===== src/rtl/spm_acc_engine.sv =====
// Accumulation engine for the sparse polynomial multiplier.
// Computes c = sum(+/- x^pos * a) mod (x^N+1, Q) by read-modify-write into an
// external dual-port accumulator RAM. Port 0 reads and clears, port 1 writes
// back and clears. The a[] stream comes from a public-poly RAM with 1-cycle
// registered read latency.
//
// Handshake: a command transfers on a rising clk edge where cmd_valid and
// cmd_ready are both high; cmd_ready is high only in WAIT_CMD, does not depend
// on cmd_valid, and the command fields are sampled on that same edge.
module spm_acc_engine #(
    parameter int N     = 512,
    parameter int WIDTH = 8,
    parameter int Q     = 251
) (
    input  logic                   clk,
    input  logic                   rst,
    input  logic                   start,
    output logic                   busy,
    output logic                   done,
    input  logic                   cmd_valid,
    output logic                   cmd_ready,
    input  logic [$clog2(N)-1:0]   cmd_pos,
    input  logic                   cmd_neg,
    input  logic                   cmd_last,
    output logic [$clog2(N)-1:0]   a_addr,
    input  logic [WIDTH-1:0]       a_q,
    output logic [$clog2(N)-1:0]   acc_address_0,
    output logic [WIDTH-1:0]       acc_data_0,
    output logic                   acc_wren_0,
    input  logic [WIDTH-1:0]       acc_q_0,
    output logic [$clog2(N)-1:0]   acc_address_1,
    output logic [WIDTH-1:0]       acc_data_1,
    output logic                   acc_wren_1
);

    localparam int AW = $clog2(N);
    localparam logic [AW-1:0]  CLR_LAST = AW'(N / 2 - 1);
    localparam logic [AW-1:0]  RUN_LAST = AW'(N - 1);
    localparam logic [AW:0]    N_EXT    = (AW + 1)'(N);
    localparam logic [WIDTH-1:0] Q_W    = WIDTH'(Q);
    localparam logic [WIDTH:0]   Q_T    = (WIDTH + 1)'(Q);

    typedef enum logic [2:0] {
        S_IDLE,
        S_CLEAR,
        S_WAIT_CMD,
        S_RUN,
        S_DRAIN,
        S_DONE
    } state_t;

    state_t          state, state_next;
    logic [AW-1:0]   cnt;
    logic [AW-1:0]   pos_r;
    logic            neg_r;
    logic            last_r;

    // Pipeline: issue (address presented) -> compute (RAM data back) -> write.
    logic            iss_valid;
    logic            iss_wrap;
    logic            cmp_valid;
    logic            cmp_s;
    logic [AW-1:0]   cmp_addr;

    logic [AW-1:0]   nxt_i;
    logic [AW:0]     nxt_k;
    logic [AW:0]     nxt_k_sub;
    logic            nxt_wrap;
    logic [AW-1:0]   nxt_addr;
    logic [AW-1:0]   clr_m;

    logic [WIDTH-1:0] add_v;
    logic [WIDTH:0]   t_v;
    logic [WIDTH:0]   t_sub;
    logic [WIDTH-1:0] r_v;

    assign acc_data_0 = '0;

    // Next RUN index and its negacyclic target address.
    assign nxt_i     = cnt + AW'(1);
    assign nxt_k     = {1'b0, nxt_i} + {1'b0, pos_r};
    assign nxt_k_sub = nxt_k - N_EXT;
    assign nxt_wrap  = (nxt_k >= N_EXT);
    assign nxt_addr  = nxt_wrap ? nxt_k_sub[AW-1:0] : nxt_k[AW-1:0];

    // CLEAR pair index m covering addresses 2m and 2m+1.
    assign clr_m = (state == S_IDLE) ? '0 : nxt_i;

    // Modular add of +/-a into the accumulator word; t carries one extra bit.
    assign add_v = (cmp_s && (a_q != '0)) ? (Q_W - a_q) : a_q;
    assign t_v   = {1'b0, acc_q_0} + {1'b0, add_v};
    assign t_sub = t_v - Q_T;
    assign r_v   = (t_v >= Q_T) ? t_sub[WIDTH-1:0] : t_v[WIDTH-1:0];

    // State register and per-state cycle counter.
    always_ff @(posedge clk) begin
        if (rst) begin
            state <= S_IDLE;
            cnt   <= '0;
        end else begin
            state <= state_next;
            cnt   <= (state_next != state) ? '0 : cnt + AW'(1);
        end
    end

    // Next-state and status outputs.
    always_comb begin
        state_next = state;
        busy       = (state != S_IDLE);
        done       = (state == S_DONE);
        cmd_ready  = (state == S_WAIT_CMD);
        case (state)
            S_IDLE:     if (start) state_next = S_CLEAR;
            S_CLEAR:    if (cnt == CLR_LAST) state_next = S_WAIT_CMD;
            S_WAIT_CMD: if (cmd_valid) state_next = S_RUN;
            S_RUN:      if (cnt == RUN_LAST) state_next = S_DRAIN;
            S_DRAIN:    if (cnt == AW'(1)) state_next = last_r ? S_DONE : S_WAIT_CMD;
            S_DONE:     state_next = S_IDLE;
            default:    state_next = S_IDLE;
        endcase
    end

    // Latch the accepted command for the whole RUN.
    always_ff @(posedge clk) begin
        if (rst) begin
            pos_r  <= '0;
            neg_r  <= 1'b0;
            last_r <= 1'b0;
        end else if (state == S_WAIT_CMD && cmd_valid) begin
            pos_r  <= cmd_pos;
            neg_r  <= cmd_neg;
            last_r <= cmd_last;
        end
    end

    // Registered RAM-facing outputs: clear sweep, RUN address issue, write-back.
    always_ff @(posedge clk) begin
        if (rst) begin
            a_addr        <= '0;
            acc_address_0 <= '0;
            acc_wren_0    <= 1'b0;
            acc_address_1 <= '0;
            acc_data_1    <= '0;
            acc_wren_1    <= 1'b0;
            iss_valid     <= 1'b0;
            iss_wrap      <= 1'b0;
            cmp_valid     <= 1'b0;
            cmp_s         <= 1'b0;
            cmp_addr      <= '0;
        end else begin
            acc_wren_0 <= 1'b0;
            acc_wren_1 <= 1'b0;
            iss_valid  <= 1'b0;
            cmp_valid  <= iss_valid;
            cmp_s      <= neg_r ^ iss_wrap;
            cmp_addr   <= acc_address_0;

            if ((state == S_IDLE && start) || (state == S_CLEAR && cnt != CLR_LAST)) begin
                acc_wren_0    <= 1'b1;
                acc_address_0 <= {clr_m[AW-2:0], 1'b0};
                acc_wren_1    <= 1'b1;
                acc_address_1 <= {clr_m[AW-2:0], 1'b1};
                acc_data_1    <= '0;
            end

            if (state == S_WAIT_CMD && cmd_valid) begin
                a_addr        <= '0;
                acc_address_0 <= cmd_pos;
                iss_wrap      <= 1'b0;
                iss_valid     <= 1'b1;
            end else if (state == S_RUN && cnt != RUN_LAST) begin
                a_addr        <= nxt_i;
                acc_address_0 <= nxt_addr;
                iss_wrap      <= nxt_wrap;
                iss_valid     <= 1'b1;
            end

            if (cmp_valid) begin
                acc_wren_1    <= 1'b1;
                acc_address_1 <= cmp_addr;
                acc_data_1    <= r_v;
            end
        end
    end

endmodule

===== config.mk =====
export PLATFORM = ihp-sg13g2
export DESIGN_NAME = spm_acc_engine
export DESIGN_NICKNAME = d
export VERILOG_FILES = /design/src/rtl/spm_acc_engine.sv
export SDC_FILE = /design/constraint.sdc
export NUM_CORES = 1
export LEC_CHECK = 0
export BUFFER_PORTS_ARGS = -buffer_cell sg13g2_buf_1
export CORE_ASPECT_RATIO = 1.4
export CORE_MARGIN = 35
export CORE_UTILIZATION = 23
export DETAILED_ROUTE_END_ITERATION = 12
export HOLD_SLACK_MARGIN = 0.02
export PLACE_DENSITY = 0.42
export SLEW_MARGIN = 25
export SYNTH_ARGS = -nofsm -noshare
export SYNTH_HDL_FRONTEND = slang
export SYNTH_SLANG_ARGS = --single-unit

===== constraint.sdc =====
create_clock -name clk -period 3.49 [get_ports clk]
set_clock_uncertainty 0.15 [all_clocks]
set_input_delay 0.698 -clock clk [delete_from_list [all_inputs] [get_ports clk]]
set_output_delay 0.698 -clock clk [all_outputs]
set_load 0.02 [all_outputs]

==> results.json <==
{
  "cts.sinks": 73,
  "r2r-start": "cnt[2]",
  "avgSynthCellArea_sq_um": 14.37,
  "cts_tree": "built",
  "tightest_slew_ns": 0.6206,
  "drv_fanout": 1,
  "critPathKind": "in -> reg",
  "regArea_sq_um": 3576,
  "grt_start_max_net_pins": 17,
  "rsz0062_at_grt": "false",
  "wl_metal3_mm": 8.922,
  "period_needed_ns": 2.878,
  "metal2_length_mm": 12.08,
  "violations": "fanout limit",
  "cp-end-kind": "flop",
  "worstPathArrival_ns": 2.90,
  "dieHeight_um": 300.2,
  "yosysUniqueCellTypes": 37,
  "crit_start": "a_q[2]",
  "ant_nets": 0,
  "synth-seq-cells": 73,
  "coreArea_sq_um": 37230,
  "root_buffer": "buf_8",
  "hold_buffers": 0,
  "wl_per_cell_um": 27.80,
  "p_per_area_nw_per_um2": 225.2,
  "port_buffers": 70,
  "maxSlewViolCount": 0,
  "grt_pass1_wl_mm": 32.10,
  "clock.fmax_mhz": 347.4,
  "pin_count": 79,
  "min_from": "iss_valid",
  "clkTransAtPathRegs_ns": 0.03,
  "area_delta_synth_final_pct": 18.46,
  "clock_latency_ns": 0.30,
  "hold_viol_final": 0,
  "cap_violations": 0,
  "setup_violations": 0,
  "synth_area_sq_um": 8709,
  "initial_core_util_pct": 23.39,
  "reg2reg_depth": 12,
  "final_cells": 761,
  "finalSetupTns_ns": 0,
  "dp_cells": 737,
  "ctsHtreeMaxLevel": 4,
  "die_area_sq_um": 70400,
  "antenna_cells": 0,
  "drcViolationCount": 0,
  "dp_hpwl_mm": 17.44,
  "cts_buffers": 17,
  "dr.pass1.iters": 4,
  "synth_cells": 606,
  "drtIter0Drc": 179,
  "whs_path_depth": 1,
  "core.rowCount": 60,
  "start_kind": "input pin",
  "hp-class": "reg -> reg",
  "cp_max_fo": 7,
  "finalNetCount": 787,
  "via_per_inst": 5.589,
  "peakVddDrop_v": 0.003823,
  "synth.yosys.seq_area_share_pct": 41.06,
  "grt_usage_pct": 4.081,
  "wirelength_mm": 21.16,
  "grt.overflow.total": 0,
  "min_period_over_period_pct": 82.48,
  "nFillCells": 2621,
  "cts_max_path_buffers": 2,
  "antenna_found_initial": 0,
  "via_count": 4253,
  "postCtsResizedCells": 0,
  "grt_pass1_vias": 4466,
  "yosys_warnings": 1,
  "wl_metal4_um": 154,
  "nWellTaps": 0,
  "gp_congestion": 0.4892,
  "required_ns": 3.51,
  "status": "finished, violations left",
  "leakage_nw": 1706,
  "slew-limit-headroom_pct": 75.25,
  "multi_input_area_sq_um": 4467,
  "post_cts.repair.setup_buffers": 0,
  "drive_above_1_share_pct": 3.417,
  "die_x_um": 234.5
}
## flip-flops by register name, indices dropped and copies added, names as in the netlist
| register | flops |
|---|---|
| acc_wren_0 | 1 |
| cnt | 9 |
| iss_wrap | 1 |
| last_r | 1 |
| state | 3 |
| neg_r | 1 |
| iss_valid | 1 |
| acc_address_0 | 9 |
| a_addr | 9 |
| pos_r | 9 |
| cmp_addr | 9 |
| cmp_s | 1 |
| acc_address_1 | 9 |
| acc_wren_1 | 1 |
| cmp_valid | 1 |
| acc_data_1 | 8 |
## metal layers
metal / vias to the layer above / share of wire, % / GRT usage [%]
Metal1: 2340 / - / -
Metal2: 1879 / 57 / 10.56
Metal3: 34 / 42 / 6.199
Metal4: 0 / 0.73 / 0
Metal5: - / 0 / 0
## power by group
| part | switching [mW] | internal [mW] |
|---|---|---|
| logic | 0.116 | 0.0604 |
| clock network | 0.304 | 0.691 |
| registers | 0.00426 | 1.15 |
| total | 0.424 | 1.90 |
## cell usage after synthesis, drive strengths merged
cell type | n | area, sq um
a21o | 10 | 127.0
a21oi | 65 | 595.1
a221oi | 15 | 217.7
a22oi | 6 | 65.09
and2 | 8 | 72.58
and3 | 4 | 50.80
and4 | 3 | 43.55
buf | 55 | 522.5
dfrbpq | 73 | 3576
dlygate4sd2 | 1 | 14.52
inv | 21 | 114.3
mux2 | 3 | 56.25
nand2 | 61 | 442.7
nand2b | 12 | 108.9
nand3 | 11 | 99.79
nand3b | 5 | 63.50
nand4 | 10 | 108.9
nor2 | 87 | 635.0
nor2b | 16 | 145.2
nor3 | 36 | 326.6
nor4 | 10 | 163.3
o21ai | 28 | 254.0
or2 | 5 | 47.17
or3 | 7 | 88.91
or4 | 6 | 87.09
tiehi | 1 | 7.258
tielo | 1 | 7.258
xnor2 | 33 | 479.0
xor2 | 13 | 188.7
## cell families after synthesis
| family | Yosys count | synth area share, % |
|---|---|---|
| buf+inv | 77 | 7.479 |
| mux | 3 | 0.6459 |
| simple gates | 281 | 28.52 |
| compound gates | 124 | 14.46 |
| other cells | 2 | 0.1667 |
| flops | 73 | 41.06 |
| xor+xnor | 46 | 7.667 |
## critical path: stages
cell      delay, ns
buf_1          0.12
nor4_2         0.32
a221oi_1       0.19
o21ai_1        0.25
xnor2_1        0.21
and4_1         0.14
or3_1          0.18
nor4_2         0.23
a21oi_2        0.20
nor4_2         0.17
xnor2_1        0.12
o21ai_1        0.07
## placed cells by master, fill, tap and decap left out, types with 4 or more instances in the layout
master | Yosys | final
a221oi_1 | 15 | 15
nor3_1 | 36 | 36
nand2b_1 | 12 | 12
and3_1 | 4 | 4
buf_16 | 2 | 16
tielo | 1 | 8
o21ai_1 | 28 | 28
nand3_1 | 11 | 11
or2_1 | 4 | 4
nor4_2 | 5 | 5
nand3b_1 | 5 | 5
nand4_1 | 10 | 10
xnor2_1 | 33 | 33
xor2_1 | 13 | 13
inv_1 | 21 | 28
nor4_1 | 5 | 5
tiehi | 1 | 73
a21o_1 | 10 | 10
buf_1 | 45 | 108
or3_1 | 7 | 7
a22oi_1 | 6 | 6
nand2_1 | 61 | 61
nor2b_1 | 16 | 16
nor2_1 | 86 | 86
and2_1 | 8 | 8
dfrbpq_1 | 73 | 73
or4_1 | 6 | 6
a21oi_1 | 64 | 64
## path summary, 6_finish.rpt
check,slack (ns),end
hold / removal,0.11,cmp_valid
setup reg to reg,0.80,cnt[3]
hold reg to reg,0.11,cmp_valid
setup / recovery,0.61,acc_data_1[6]
## cell type report
cell class,instances,share of cell area (%)
Multi-Input combinational cell,454,43.30
Clock buffer,17,7.263
Clock inverter,7,0.3693
Timing Repair Buffer,108,7.598
Inverter,21,1.108
Tie cell,81,5.698
Sequential cell,73,34.66
## through the flow
stage | power (mW) | setup slack [ns] | cell area (sq um) | utilization, % | hold WS [ns]
6_report | 2.323 | 0.6116 | 10320 | 27.71 | 0.1104
2_1_floorplan | 1.295 | 0.7867 | 9282 | - | 0.09636
5_1_grt | 2.409 | 0.3773 | 10320 | 27.71 | 0.1188
4_1_cts | 2.349 | 0.6344 | 10320 | 27.71 | 0.1091
3_3_place_gp | 1.340 | 0.3667 | 9529 | 25.59 | 0.1017
3_5_place_dp | 1.338 | 0.3143 | 9529 | 25.59 | 0.1040
No activity file was read; power rests on OpenSTA's default activity.
